===== src/rtl/branch_unit_bht.sv =====
// branch_unit_bht: EX-stage branch resolution with a 2-bit counter BHT.
// Evaluates all six B-type conditions directly on rs1/rs2, returns an
// IF-stage prediction from the BHT, trains it on resolve and emits a
// registered resolve/mispredict/redirect pulse one cycle after resolve.
// Optional feature macro: BRANCH_PERF_EN (branch/mispredict counters).
module branch_unit_bht #(
   parameter int XLEN     = 32,
   parameter int IDX_BITS = 6,
   parameter int CNT_W    = 32
) (
   input  logic            clk,
   input  logic            rst_n,
   input  logic [XLEN-1:0] if_pc,
   output logic            pred_taken,
   input  logic            ex_valid,
   input  logic            ex_is_branch,
   input  logic            ex_kill,
   input  logic [XLEN-1:0] ex_pc,
   input  logic [2:0]      ex_funct3,
   input  logic [XLEN-1:0] ex_rs1,
   input  logic [XLEN-1:0] ex_rs2,
   input  logic [XLEN-1:0] ex_target,
   input  logic            ex_pred_taken,
   output logic            res_valid,
   output logic            res_taken,
   output logic            mispredict,
   output logic [XLEN-1:0] redirect_pc,
   output logic            res_illegal,
   output logic [CNT_W-1:0] br_count,
   output logic [CNT_W-1:0] mis_count
);

   localparam int DEPTH = 1 << IDX_BITS;

   logic                resolve;
   logic                legal;
   logic                taken;
   logic [IDX_BITS-1:0] upd_idx;
   logic [IDX_BITS-1:0] lk_idx;

   logic [1:0]      bht_q [DEPTH];
   logic [1:0]      bht_d [DEPTH];
   logic            res_valid_q, res_valid_d;
   logic            res_taken_q, res_taken_d;
   logic            mispredict_q, mispredict_d;
   logic            res_illegal_q, res_illegal_d;
   logic [XLEN-1:0] redirect_pc_q, redirect_pc_d;

   // PC bits outside the index field do not affect the table
   logic unused_pc_bits;
   assign unused_pc_bits = ^{if_pc[XLEN-1:IDX_BITS+2], if_pc[1:0],
                             ex_pc[XLEN-1:IDX_BITS+2], ex_pc[1:0]};

   assign resolve = ex_valid & ex_is_branch & ~ex_kill;
   assign upd_idx = ex_pc[IDX_BITS+1:2];
   assign lk_idx  = if_pc[IDX_BITS+1:2];

   // Lookup reads the registered table, so a same-cycle update is not visible
   assign pred_taken = bht_q[lk_idx][1];

   // Branch condition decode; 010/011 are illegal and never taken
   always_comb begin
      legal = 1'b1;
      taken = 1'b0;
      case (ex_funct3)
         3'b000:  taken = (ex_rs1 == ex_rs2);
         3'b001:  taken = (ex_rs1 != ex_rs2);
         3'b100:  taken = ($signed(ex_rs1) <  $signed(ex_rs2));
         3'b101:  taken = ($signed(ex_rs1) >= $signed(ex_rs2));
         3'b110:  taken = (ex_rs1 <  ex_rs2);
         3'b111:  taken = (ex_rs1 >= ex_rs2);
         default: legal = 1'b0;
      endcase
   end

   // Saturating counter training for the resolving branch's entry
   always_comb begin
      bht_d = bht_q;
      if (resolve && legal) begin
         if (taken && bht_q[upd_idx] != 2'b11)
            bht_d[upd_idx] = bht_q[upd_idx] + 2'd1;
         else if (!taken && bht_q[upd_idx] != 2'b00)
            bht_d[upd_idx] = bht_q[upd_idx] - 2'd1;
      end
   end

   // Next values of the resolution pulses; redirect_pc holds when idle
   always_comb begin
      res_valid_d   = resolve;
      res_taken_d   = resolve & legal & taken;
      mispredict_d  = resolve & legal & (taken ^ ex_pred_taken);
      res_illegal_d = resolve & ~legal;
      redirect_pc_d = redirect_pc_q;
      if (resolve)
         redirect_pc_d = taken ? ex_target : ex_pc + XLEN'(4);
   end

   // BHT storage; every entry restarts weakly not-taken
   always_ff @(posedge clk or negedge rst_n) begin
      if (!rst_n) begin
         for (int i = 0; i < DEPTH; i++) bht_q[i] <= 2'b01;
      end else begin
         bht_q <= bht_d;
      end
   end

   // Resolution output registers
   always_ff @(posedge clk or negedge rst_n) begin
      if (!rst_n) begin
         res_valid_q   <= 1'b0;
         res_taken_q   <= 1'b0;
         mispredict_q  <= 1'b0;
         res_illegal_q <= 1'b0;
         redirect_pc_q <= '0;
      end else begin
         res_valid_q   <= res_valid_d;
         res_taken_q   <= res_taken_d;
         mispredict_q  <= mispredict_d;
         res_illegal_q <= res_illegal_d;
         redirect_pc_q <= redirect_pc_d;
      end
   end

   assign res_valid   = res_valid_q;
   assign res_taken   = res_taken_q;
   assign mispredict  = mispredict_q;
   assign res_illegal = res_illegal_q;
   assign redirect_pc = redirect_pc_q;

`ifdef BRANCH_PERF_EN
   logic [CNT_W-1:0] br_count_q, br_count_d;
   logic [CNT_W-1:0] mis_count_q, mis_count_d;

   // Saturating event counters, cleared only by reset
   always_comb begin
      br_count_d  = br_count_q;
      mis_count_d = mis_count_q;
      if (resolve && legal && br_count_q != '1)
         br_count_d = br_count_q + CNT_W'(1);
      if (mispredict_d && mis_count_q != '1)
         mis_count_d = mis_count_q + CNT_W'(1);
   end

   // Counter registers
   always_ff @(posedge clk or negedge rst_n) begin
      if (!rst_n) begin
         br_count_q  <= '0;
         mis_count_q <= '0;
      end else begin
         br_count_q  <= br_count_d;
         mis_count_q <= mis_count_d;
      end
   end

   assign br_count  = br_count_q;
   assign mis_count = mis_count_q;
`else
   assign br_count  = '0;
   assign mis_count = '0;
`endif

endmodule


===== config.mk =====
export PLATFORM = asap7
export DESIGN_NAME = branch_unit_bht
export DESIGN_NICKNAME = d
export VERILOG_FILES = /design/src/rtl/branch_unit_bht.sv
export SDC_FILE = /design/constraint.sdc
export NUM_CORES = 1
export LEC_CHECK = 0
export BUFFER_PORTS_ARGS = -buffer_cell BUFx2_ASAP7_75t_R
export CAP_MARGIN = 20
export CORE_ASPECT_RATIO = 0.9
export CORE_MARGIN = 1
export CORE_UTILIZATION = 53
export CORNER = BC
export DETAILED_ROUTE_END_ITERATION = 8
export PLACE_DENSITY_LB_ADDON = 0.1
export SYNTH_ARGS = -nofsm -noshare
export SYNTH_HDL_FRONTEND = slang
export SYNTH_SLANG_ARGS = --single-unit
export TNS_END_PERCENT = 100

===== constraint.sdc =====
# times in ps, capacitances in fF
create_clock -name clk -period 300 [get_ports clk]
set_input_delay 30 -clock clk [delete_from_list [all_inputs] [get_ports clk]]
set_output_delay 30 -clock clk [all_outputs]
set_load 2 [all_outputs]

===== asap7_excerpts/config.mk =====
# Excerpt of asap7/config.mk
# The design's config.mk overrides what is set with ?=.
export DONT_USE_CELLS          = *x1p*_ASAP7* *xp*_ASAP7*
export DONT_USE_CELLS          += SDF* ICG*
export MIN_ROUTING_LAYER       ?= M2
export MIN_CLK_ROUTING_LAYER   ?= M4
export MAX_ROUTING_LAYER       ?= M7

===== asap7_excerpts/tech.lef =====
# Excerpt of asap7/lef/asap7_tech_1x_201209.lef
LAYER M1
  TYPE ROUTING ;
  DIRECTION VERTICAL ;
  PITCH 0.036 ;
  WIDTH 0.018 ;
END M1
LAYER M2
  TYPE ROUTING ;
  DIRECTION HORIZONTAL ;
  WIDTH 0.018 ;
  PITCH 0.045 0.036 ;
END M2
LAYER M3
  TYPE ROUTING ;
  DIRECTION VERTICAL ;
  PITCH 0.036 ;
  WIDTH 0.018 ;
END M3
LAYER M4
  TYPE ROUTING ;
  DIRECTION HORIZONTAL ;
  PITCH 0.048 ;
  WIDTH 0.024 ;
END M4
LAYER M5
  TYPE ROUTING ;
  DIRECTION VERTICAL ;
  PITCH 0.048 ;
  WIDTH 0.024 ;
END M5
LAYER M6
  TYPE ROUTING ;
  DIRECTION HORIZONTAL ;
  PITCH 0.064 ;
  WIDTH 0.032 ;
END M6
LAYER M7
  TYPE ROUTING ;
  DIRECTION VERTICAL ;
  PITCH 0.064 ;
  WIDTH 0.032 ;
  TYPE ROUTING ;
  DIRECTION VERTICAL ;
END M7
# Excerpt of asap7/lef/asap7sc7p5t_28_R_1x_220121a.lef
SITE asap7sc7p5t
  CLASS CORE ;
  SIZE 0.054 BY 0.270 ;
END asap7sc7p5t

===== asap7_excerpts/setRC.tcl =====
# Excerpt of asap7/setRC.tcl
# Resistance in kohm and capacitance in fF, per um of wire. Final timing uses extracted values instead.
set_layer_rc -layer M2 -resistance 4.62311E-02 -capacitance 1.84542E-01
set_layer_rc -layer M3 -resistance 3.63251E-02 -capacitance 1.53955E-01
set_layer_rc -layer M4 -resistance 2.03083E-02 -capacitance 1.89434E-01
set_layer_rc -layer M5 -resistance 1.93005E-02 -capacitance 1.71593E-01
set_layer_rc -layer M6 -resistance 1.18619E-02 -capacitance 1.76146E-01
set_layer_rc -layer M7 -resistance 1.25311E-02 -capacitance 1.47030E-01
set_wire_rc -signal -resistance 3.23151E-02 -capacitance 1.73323E-01
set_wire_rc -clock -resistance 5.13971E-02 -capacitance 1.44549E-01

===== asap7_excerpts/cells.lib =====
/* Excerpt of the cell library that the flow read, with its values unchanged. Cells: for some kinds
   of gate, the type with the most total area after synthesis. Some cells of the worst setup path
   after synthesis are included. Some of that path's arcs have their delay table, with only the
   index points near the path's slews and loads. Of an arc's conditions, only those that set its
   delay on the path are kept. Units and nominal conditions, the same in each file, are given once.
   Everything else is left out. */
/* asap7/lib/NLDM/asap7sc7p5t_AO_RVT_FF_nldm_211120.lib.gz */
library (asap7sc7p5t_AO_RVT_FF_nldm_211120) {
  delay_model : table_lookup;
  capacitive_load_unit (1,ff);
  leakage_power_unit : "1pW";
  time_unit : "1ps";
  voltage_unit : "1V";
  nom_temperature : 0;
  nom_voltage : 0.77;
  operating_conditions (PVT_0P77V_0C) {
    process : 1;
    temperature : 0;
    voltage : 0.77;
  }
  lu_table_template (delay_template_7x7_x1) {
    variable_1 : input_net_transition;
    variable_2 : total_output_net_capacitance;
  }
  cell (AO21x1_ASAP7_75t_R) {
    area : 0.08748;
    pin (Y) {
      direction : output;
      function : "(A1 * A2) + (B)";
      max_capacitance : 46.08;
      timing () {
        related_pin : "B";
        timing_sense : positive_unate;
        timing_type : combinational;
        when : "(!A1 * A2)";
        cell_rise (delay_template_7x7_x1) {
          index_1 ("5, 10");
          index_2 ("0.72, 1.44");
          values ( \
            "10.343, 12.4777", \
            "11.8318, 13.9384" \
          );
        }
      }
    }
    pin (A1) {
      direction : input;
      capacitance : 0.620008;
    }
    pin (A2) {
      direction : input;
      capacitance : 0.634173;
    }
    pin (B) {
      direction : input;
      capacitance : 0.634463;
    }
  }
  cell (AO221x1_ASAP7_75t_R) {
    area : 0.1458;
    leakage_power () {
      value : 77.6341;
    }
    pin (Y) {
      direction : output;
      function : "(A1 * A2) + (B1 * B2) + (C)";
      max_capacitance : 46.08;
    }
    pin (A1) {
      direction : input;
      capacitance : 0.524398;
    }
    pin (A2) {
      direction : input;
      capacitance : 0.490212;
    }
    pin (B1) {
      direction : input;
      capacitance : 0.570435;
    }
    pin (B2) {
      direction : input;
      capacitance : 0.537586;
    }
    pin (C) {
      direction : input;
      capacitance : 0.534412;
    }
  }
}
/* asap7/lib/NLDM/asap7sc7p5t_INVBUF_RVT_FF_nldm_220122.lib.gz */
library (asap7sc7p5t_INVBUF_RVT_FF_nldm_211120) {
  lu_table_template (delay_template_7x7_x1) {
    variable_1 : input_net_transition;
    variable_2 : total_output_net_capacitance;
  }
  cell (BUFx2_ASAP7_75t_R) {
    area : 0.0729;
    leakage_power () {
      value : 86.9786;
    }
    pin (Y) {
      direction : output;
      function : "A";
      max_capacitance : 92.16;
    }
    pin (A) {
      direction : input;
      capacitance : 0.577042;
    }
  }
  cell (BUFx6f_ASAP7_75t_R) {
    area : 0.1458;
    pin (Y) {
      direction : output;
      function : "A";
      max_capacitance : 184.32;
      timing () {
        related_pin : "A";
        timing_sense : positive_unate;
        timing_type : combinational;
        cell_rise (delay_template_7x7_x1) {
          index_1 ("5, 10, 20");
          index_2 ("5.76, 11.52");
          values ( \
            "12.8783, 15.8158", \
            "14.4453, 17.3573", \
            "17.0001, 19.9247" \
          );
        }
      }
    }
    pin (A) {
      direction : input;
      capacitance : 1.33316;
    }
  }
}
/* asap7/lib/NLDM/asap7sc7p5t_OA_RVT_FF_nldm_211120.lib.gz */
library (asap7sc7p5t_OA_RVT_FF_nldm_211120) {
  cell (OAI22x1_ASAP7_75t_R) {
    area : 0.1458;
    leakage_power () {
      value : 120.078;
    }
    pin (Y) {
      direction : output;
      function : "(!A1 * !A2) + (!B1 * !B2)";
      max_capacitance : 46.08;
    }
    pin (A1) {
      direction : input;
      capacitance : 1.19764;
    }
    pin (A2) {
      direction : input;
      capacitance : 1.33519;
    }
    pin (B1) {
      direction : input;
      capacitance : 1.10439;
    }
    pin (B2) {
      direction : input;
      capacitance : 1.24926;
    }
  }
}
/* asap7/lib/NLDM/asap7sc7p5t_SIMPLE_RVT_FF_nldm_211120.lib.gz */
library (asap7sc7p5t_SIMPLE_RVT_FF_nldm_250407) {
  lu_table_template (delay_template_7x7) {
    variable_1 : input_net_transition;
    variable_2 : total_output_net_capacitance;
  }
  cell (AND3x2_ASAP7_75t_R) {
    area : 0.10206;
    pin (Y) {
      direction : output;
      function : "(A * B * C)";
      max_capacitance : 92.16;
      timing () {
        related_pin : "B";
        timing_sense : positive_unate;
        timing_type : combinational;
        cell_rise (delay_template_7x7) {
          index_1 ("10, 20, 40");
          index_2 ("1.44, 2.88, 5.76");
          values ( \
            "21.4611, 24.3906, 29.2467", \
            "23.4622, 26.3911, 31.2366", \
            "26.777, 29.763, 34.7034" \
          );
        }
      }
    }
    pin (A) {
      direction : input;
      capacitance : 0.654126;
    }
    pin (B) {
      direction : input;
      capacitance : 0.612335;
    }
    pin (C) {
      direction : input;
      capacitance : 0.645518;
    }
  }
  cell (AND4x1_ASAP7_75t_R) {
    area : 0.10206;
    pin (Y) {
      direction : output;
      function : "(A * B * C * D)";
      max_capacitance : 46.08;
      timing () {
        related_pin : "C";
        timing_sense : positive_unate;
        timing_type : combinational;
        cell_rise (delay_template_7x7) {
          index_1 ("10, 20");
          index_2 ("1.44, 2.88, 5.76");
          values ( \
            "24.868, 29.7015, 38.0986", \
            "26.2972, 31.1271, 39.5331" \
          );
        }
      }
    }
    pin (A) {
      direction : input;
      capacitance : 0.65759;
    }
    pin (B) {
      direction : input;
      capacitance : 0.613859;
    }
    pin (C) {
      direction : input;
      capacitance : 0.612111;
    }
    pin (D) {
      direction : input;
      capacitance : 0.630056;
    }
  }
  cell (AND5x2_ASAP7_75t_R) {
    area : 0.2916;
    pin (Y) {
      direction : output;
      function : "(A * B * C * D * E)";
      max_capacitance : 368.64;
      timing () {
        related_pin : "D";
        timing_sense : positive_unate;
        timing_type : combinational;
        cell_rise (delay_template_7x7) {
          index_1 ("20, 40");
          index_2 ("5.76, 11.52, 23.04");
          values ( \
            "38.3119, 47.3859, 63.571", \
            "40.7251, 49.857, 66.0272" \
          );
        }
      }
    }
    pin (A) {
      direction : input;
      capacitance : 1.08663;
    }
    pin (B) {
      direction : input;
      capacitance : 1.0386;
    }
    pin (C) {
      direction : input;
      capacitance : 1.07039;
    }
    pin (D) {
      direction : input;
      capacitance : 1.03709;
    }
    pin (E) {
      direction : input;
      capacitance : 1.02537;
    }
  }
  cell (XOR2x1_ASAP7_75t_R) {
    area : 0.17496;
    pin (Y) {
      direction : output;
      function : "(A * !B) + (!A * B)";
      max_capacitance : 46.08;
      timing () {
        related_pin : "B";
        timing_sense : positive_unate;
        timing_type : combinational;
        when : "!A";
        cell_rise (delay_template_7x7) {
          index_1 ("10, 20");
          index_2 ("0.72, 1.44");
          values ( \
            "14.7802, 16.7074", \
            "16.7028, 18.7044" \
          );
        }
      }
    }
    pin (A) {
      direction : input;
      capacitance : 1.70045;
    }
    pin (B) {
      direction : input;
      capacitance : 1.69692;
    }
  }
}
/* asap7/lib/NLDM/asap7sc7p5t_SEQ_RVT_FF_nldm_220123.lib */
library (asap7sc7p5t_SEQ_RVT_FF_nldm_220123) {
  cell (DFFASRHQNx1_ASAP7_75t_R) {
    area : 0.37908;
    leakage_power () {
      value : 190.671;
    }
    pin (QN) {
      direction : output;
      function : "IQN";
      max_capacitance : 46.08;
    }
    pin (CLK) {
      direction : input;
      capacitance : 0.503152;
    }
    pin (D) {
      direction : input;
      capacitance : 0.623429;
    }
    pin (RESETN) {
      direction : input;
      capacitance : 0.802909;
    }
    pin (SETN) {
      direction : input;
      capacitance : 1.16446;
    }
    ff (IQN,IQNN) {
      clear : "!SETN";
      clocked_on : "CLK";
      next_state : "!D";
      preset : "!RESETN";
    }
  }
}

== Word-level counts from Yosys, hierarchy flattened ==
Index checks and enable logic that the tools add are counted.

* Register bits: 164
* Input port bits: 169
* Word-level logic and storage cells: 123

* Add/sub/neg operators: 3
* Magnitude comparators: 7
* Equality and inequality tests: 8
* Muxes and demuxes: 15
* Bitwise gates (word level): 11
* Reduce and logical (&&, ||, !) cells: 10

{| class="wikitable"
|+ Operators with widths
! kind !! count
|-
| $bwmux W128 || 2
|-
| $mux W128 || 2
|-
| $ge A32 B32 Y1 || 2
|-
| $lt A32 B32 Y1 || 2
|-
| $add A32 B3 Y32 const B || 1
|-
| $eq A32 B32 Y1 || 1
|-
| $mux W32 || 1
|-
| $ne A32 B32 Y1 || 1
|-
| $bmux W2 S6 || 2
|-
| $ge A7 B7 Y1 const B || 2
|-
| $not A6 Y7 || 2
|-
| $demux W2 S6 || 1
|-
| $eq A3 B3 Y1 const B || 4
|-
| $mux W2 || 5
|-
| $lt A7 B1 Y1 const B || 1
|-
| $and A1 B1 Y1 || 6
|-
| $pmux W1 S6 || 1
|-
| $reduce_or A6 Y1 || 1
|-
| $logic_and A1 B1 Y1 || 4
|-
| $reduce_bool A2 Y1 || 2
|-
| $eq A3 B1 Y1 const B || 1
|-
| $logic_not A3 Y1 || 1
|-
| $add A2 B1 Y2 const B || 1
|-
| $ne A2 B2 Y1 const B || 1
|-
| other kinds (6) || 7
|}

== Depth between registers and ports, before layout ==
* Depth after elaboration: 8
* Depth in mapped cells: 15

== Worst setup path after synthesis ==
OpenSTA, ideal clock, no wires.

* Kind: input to register
* Start point: input ex_pc[2]
* End point: register redirect_pc_q[30] (netlist: redirect_pc[30])
* Library setup time: 14.6 ps
* Data arrival time: 309.8 ps
* Data required time: 285.4 ps
* Path slack: -24.5 ps
* Stages: 13
* Cell sequence: BUFx6f BUFx6f AND3x2 AND3x4 AND4x1 AND5x2 AND5x2 AND3x1 AND2x4 XOR2x1 AND3x1 AO21x1 AO21x2

* Cells in the longest elaborated chain, start to end: 2

{| class="wikitable"
|+ RTL lines
! item !! RTL line !! RTL
|-
| from (decl) || 18 || <nowiki>input logic [XLEN-1:0] ex_pc,</nowiki>
|-
| $add A32 B3 Y32 || 95 || <nowiki>redirect_pc_d = taken ? ex_target : ex_pc + XLEN'(4);</nowiki>
|-
| $mux W32 || 95 ||
|-
| to (signal assigned) || 120 || <nowiki>redirect_pc_q <= redirect_pc_d;</nowiki>
|-
| to (decl) || 47 || <nowiki>logic [XLEN-1:0] redirect_pc_q, redirect_pc_d;</nowiki>
|}

No other way between the ends.
A chain may end at the register's enable or synchronous reset.

== Worst setup path in the final report ==
* Start point: register bht_q[91] (netlist name)
* End point: register bht_q[111] (netlist name)

* Cells in the longest elaborated chain, start to end: 7

{| class="wikitable"
|+ RTL lines
! item !! RTL line !! RTL
|-
| from (decl) || 41 || <nowiki>logic [1:0] bht_q [DEPTH];</nowiki>
|-
| from (signal assigned) || 103 || <nowiki>bht_q <= bht_d;</nowiki>
|-
| $bmux W2 S6 * || - ||
|-
| $mux W2 (implied by the code) * (2 in series) || - ||
|-
| $sub A2 B1 Y2 (tied with other cells) || 83 || <nowiki>bht_d[upd_idx] = bht_q[upd_idx] - 2'd1;</nowiki>
|-
| $bwmux W128 (tied with other cells) || 83 ||
|-
| $mux W128 / $reduce_bool A2 Y1 (equally long branches) || - ||
|-
| $mux W128 / $reduce_and A2 Y1 (equally long branches) || - ||
|}

Every way passes the cells marked *; elsewhere a longest branch is shown, timed or not. The select of a mux whose other input is x is not followed.

== Use of the excerpt's cells after synthesis ==
{| class="wikitable"
|+ Cells by type
! cell !! count !! area (µm²)
|-
| DFFASRHQNx1 || 164 || 62.169
|-
| OAI22x1 || 132 || 19.246
|-
| AO221x1 || 99 || 14.434
|-
| BUFx2 || 164 || 11.956
|-
| AO21x1 || 54 || 4.724
|-
| AND4x1 || 17 || 1.735
|-
| BUFx6f || 8 || 1.166
|-
| AND5x2 || 2 || 0.583
|-
| XOR2x1 || 1 || 0.175
|-
| AND3x2 || 1 || 0.102
|-
| types not in the excerpt (42) || 954 || 96.767
|-
| all cells || 1596 || 213.058
|}

== Worst setup path after synthesis, arc by arc ==
OpenSTA, ideal clock, no wires.

* Kind: input to register
* Arrival at the input port: 30.0 ps

{| class="wikitable"
|+ Arcs
! cell !! pins !! edge in and out !! slew at the input (ps) !! fanout !! output load (fF) !! cell delay (ps)
|-
| BUFx6f || A -> Y || rise -> rise || 0.0 || 6 || 7.00 || 11.9
|-
| BUFx6f || A -> Y || rise -> rise || 10.3 || 10 || 7.83 || 15.6
|-
| AND3x2 || B -> Y || rise -> rise || 11.2 || 4 || 3.24 || 25.2
|-
| AND3x4 || B -> Y || rise -> rise || 15.8 || 6 || 4.62 || 24.4
|-
| AND4x1 || C -> Y || rise -> rise || 13.1 || 3 || 3.19 || 31.0
|-
| AND5x2 || E -> Y || rise -> rise || 24.7 || 5 || 4.91 || 37.0
|-
| AND5x2 || D -> Y || rise -> rise || 22.3 || 3 || 2.81 || 33.9
|-
| AND3x1 || C -> Y || rise -> rise || 16.2 || 2 || 2.19 || 23.5
|-
| AND2x4 || B -> Y || rise -> rise || 17.6 || 4 || 4.78 || 19.1
|-
| XOR2x1 || B -> Y || rise -> rise || 11.3 || 1 || 0.65 || 14.8
|-
| AND3x1 || C -> Y || rise -> rise || 10.4 || 1 || 0.63 || 17.5
|-
| AO21x1 || B -> Y || rise -> rise || 8.9 || 1 || 0.64 || 11.3
|-
| AO21x2 || A2 -> Y || rise -> rise || 7.7 || 1 || 0.62 || 14.5
|}

* Data arrival time: 309.8 ps
* Data required time: 285.4 ps
* Path slack: -24.5 ps

==> run_results.csv <==
group,metric,value,unit
final_layout,nets,2397,
sta,hold_ws,4.10,ps
global_route,grt_pass1_vias,18000,
clock_tree,cts_root_buf,"BUFx4",
route,drtAntennaViolNets,0,
sta,tightest_slew,132,ps
clock_tree,cts_tree,"built",
global_route,grt_use_total,16.5,%
power,intPower,0.00200,W
place,finalWeightedCongestion,0.671,
sta,slew_headroom,58.8,%
worst_setup_path,cp-start-kind,"flop",
sta,fmaxAchievable,3190,MHz
floorplan,start_util,53.5,%
power,pwr-share-clk,23.9,%
sta,setup_viol,117,
synth,synth_top_cell_by_area,"DFFASRHQNx1",
synth,ys_top_cells_by_count,"BUFx2 (164), DFFASRHQNx1 (164), INVx1 (133)",
synth,syn_area_per_cell,0.133,sq um
worst_setup_path,worst-path-max-fanout,13,
floorplan,std_cell_rows,70,
sta,maxSlewViolCount,0,
run_status,status,"finished with violations",
worst_setup_path,crit_path_cell_trace,"OR3x1, OA211x2, AO21x1, OA211x2, OA211x2, OR3x2, NAND2x2, BUFx6f, BUFx12f, OAI22x1, AO222x2",
clock_tree,clkTransAtPathRegs,15,ps
synth,synthesis.area,213,sq um
synth,synth_warnings,1,
sta,report.final.hold_viol_count,0,
final_layout,n_fill_cell,2011,
power,power_density,12000,mW/mm^2
clock_tree,clk_latency,69,ps
worst_setup_path,crit_slowest_cell,"DFFASRHQNx1",
clock_tree,cts_buffers,17,
place,hpwl,4950,microns
floorplan,die-area,486,sq um
clock_tree,cts.sinks,164,
floorplan,core_area,398,sq um
power,p_switching,0.00126,W
flow_run,maxCapViolations,0,
sta,setup_ws,-13.6,ps
floorplan,die_h,21.0,microns
hold_path,hold_path.class,"input pin to flop",
final_layout,drive_gt1_share,44.7,%
route,wirelength,6780,microns
worst_setup_path,setup.worst_path.class,"flop to flop",
place,portBuffers,179,
floorplan,io_pins,270,
worst_setup_path,slowest_delay,51,ps
power,total_power,0.00325,W
clock_tree,clock_path_buffers,2,
worst_setup_path,cp-end-kind,"flop",
synth,synth_cells,1596,
worst_setup_path,required,362,ps
route,drt-pass1-iter-count,4,
final_layout,syn_to_final_growth,26.9,%
sta,period_share,105,%
sta,min_period,314,ps
route,wl_per_cell,2.85,microns
clock_tree,htree_num_levels,4,
global_route,grt_max_degree,58,
sta,fin_skew,6.94,ps
power,sw_frac_of_total,38.7,%
global_route,grt_pass1_wl,9920,microns
global_route,gr-total-overflow,0,
floorplan,die_x,23.1,microns
synth,synthArstFlopShare,100,%
synth,synth_cell_types,52,
synth,ys.flop_type,"DFFASRHQNx1",
power,p_seq_share,31.0,%
worst_setup_path,path_common_cell,"OA211x2",
route,vias,20300,
synth,ys_seq_elements,164,
route,viasPerCell,8.52,
final_layout,antenna-diode-count,0,
power,ir_drop,6.79,mV
route,drt_first_iter_violations,639,
power,p_leak,165,nW
synth,synth_top_area_share,29.2,%
run_status,violations,"setup timing",
power,combPwrFrac,45.1,%
synth,synth_area_leaders,"DFFASRHQNx1 (29%), OAI22x1 (9.0%), AO221x1 (6.8%), BUFx2 (5.6%), NAND2x1 (5.2%)",
route,drc,0,
sta,rsz0062_at_grt,"yes",
synth,synth_seq_area_share,29.2,%
worst_setup_path,arrival,376,ps
[cell usage in the layout, fill, tap and decap left out, drive strengths merged, types with 2 or more instances in the layout]
| cell | Yosys | routed |
|---|---|---|
| NAND2 | 129 | 129 |
| MAJ | 11 | 11 |
| OAI22 | 132 | 132 |
| OR5 | 3 | 3 |
| AOI21 | 88 | 88 |
| OAI21 | 2 | 2 |
| AO31 | 2 | 2 |
| AOI221 | 2 | 2 |
| XOR2 | 13 | 13 |
| NAND3 | 2 | 2 |
| CKINVDC | 0 | 5 |
| AO222 | 49 | 49 |
| NOR2 | 55 | 55 |
| OA211 | 73 | 73 |
| TIEHI | 1 | 164 |
| OR2 | 34 | 34 |
| INV | 136 | 144 |
| NOR3 | 2 | 2 |
| AO22 | 11 | 11 |
| OA21 | 41 | 41 |
| AND4 | 17 | 17 |
| OA222 | 11 | 11 |
| OR4 | 11 | 11 |
| AND5 | 7 | 7 |
| OA31 | 4 | 4 |
| OR3 | 58 | 58 |
| AOI22 | 4 | 4 |
| AND2 | 67 | 67 |
| AO221 | 99 | 99 |
| OA22 | 17 | 17 |
| AND3 | 50 | 50 |
| TIELO | 1 | 64 |
| BUF | 197 | 603 |
| AO21 | 55 | 55 |
| DFFASRHQN | 164 | 164 |
| XNOR2 | 42 | 42 |
| AO32 | 3 | 3 |
[per-layer routing]
metal  vias up  wire (microns)  track usage, %
M7           -              13           0.306
M6           4               3          0.0515
M5           6             255            3.86
M4         267            1090            6.70
M3        2098            3330            33.8
M2       11000            2090            35.7
M1        6936               -               -
[sequential cells by signal (all words and copies together) (netlist names)]
signal	flops
bht_q	128
redirect_pc	32
mispredict	1
res_illegal	1
res_taken	1
res_valid	1
[cell type report]
| type | instances | area, sq um | area share [%] |
|---|---|---|---|
| clock inverters | 13 | 2.42 | 0.895 |
| repair buffers | 584 | 51.8 | 19.2 |
| flip-flops and latches | 164 | 62.2 | 23.0 |
| well taps | 140 | 4.08 | 1.51 |
| multi-input cells | 1097 | 130 | 48.1 |
| tie cells | 228 | 9.97 | 3.69 |
| clock buffers | 19 | 3.78 | 1.40 |
| inverters | 136 | 6.12 | 2.26 |
[worst paths after layout]
path | startpoint | end | slack, ps | depth (start not counted)
max in group asynchronous | rst_n | bht_q[12] | 210 | 4
min reg2reg | redirect_pc[4] | redirect_pc[4] | 48 | 1
min in group asynchronous | rst_n | bht_q[85] | 9 | 4
max reg2reg | bht_q[91] | bht_q[111] | -14 | 11
max | bht_q[91] | bht_q[111] | -14 | 11
min | ex_pc[30] | redirect_pc[31] | 4 | 4
[kinds of logic after synthesis]
family                   count (synthesis)  synth area share [%]
AO/OA/AOI/OAI                          596                  37.2
XOR/XNOR                                55                  4.16
adder cells (fa/ha/maj)                 11                 0.677
buffers and inverters                  333                  10.0
flip-flops                             164                  29.2
other                                    2                0.0411
AND/OR/NAND/NOR                        435                  18.7
[power groups by stage]
stage	clock network, W	registers, W	logic [W]
final	0.000778	0.00101	0.00147
after global routing	0.000803	0.00101	0.00151
after CTS	0.000776	0.00100	0.00139
after detailed placement	0	0.00102	0.00133
after global placement	0	0.00102	0.00132
after floorplan	0	0.00101	0.00101
[timing repair]
item	in CTS	in global routing
pin swaps	7	13
endpoints found under the hold margin	55	6
gates resized for setup	12	26
gates cloned	0	3
setup endpoints to repair	62	112
setup buffers	12	7
hold buffers	95	8
[through the flow]
step	setup slack, ps	std cells	instance area, sq um	util (%)	TNS (ps)
after floorplan	-4.72	1822	227	-	-221
after global placement	-41.7	2227	253	63.5	-5300
after detailed placement	-45.3	2227	253	63.5	-5692
after CTS	-6.51	2364	267	67.2	-29.4
after global routing	-13.7	2381	270	67.9	-703
final	-13.6	2381	270	67.9	-646
[critical path, delay by kind of cell (launching register included)]
kind                   cells  cell delay (ps)
buffers and inverters      2               34
AOI/OAI and AO/OA          6              130
DFF                        1               51
and+or+nand+nor            3               83
(Power assumes the default switching activity.)
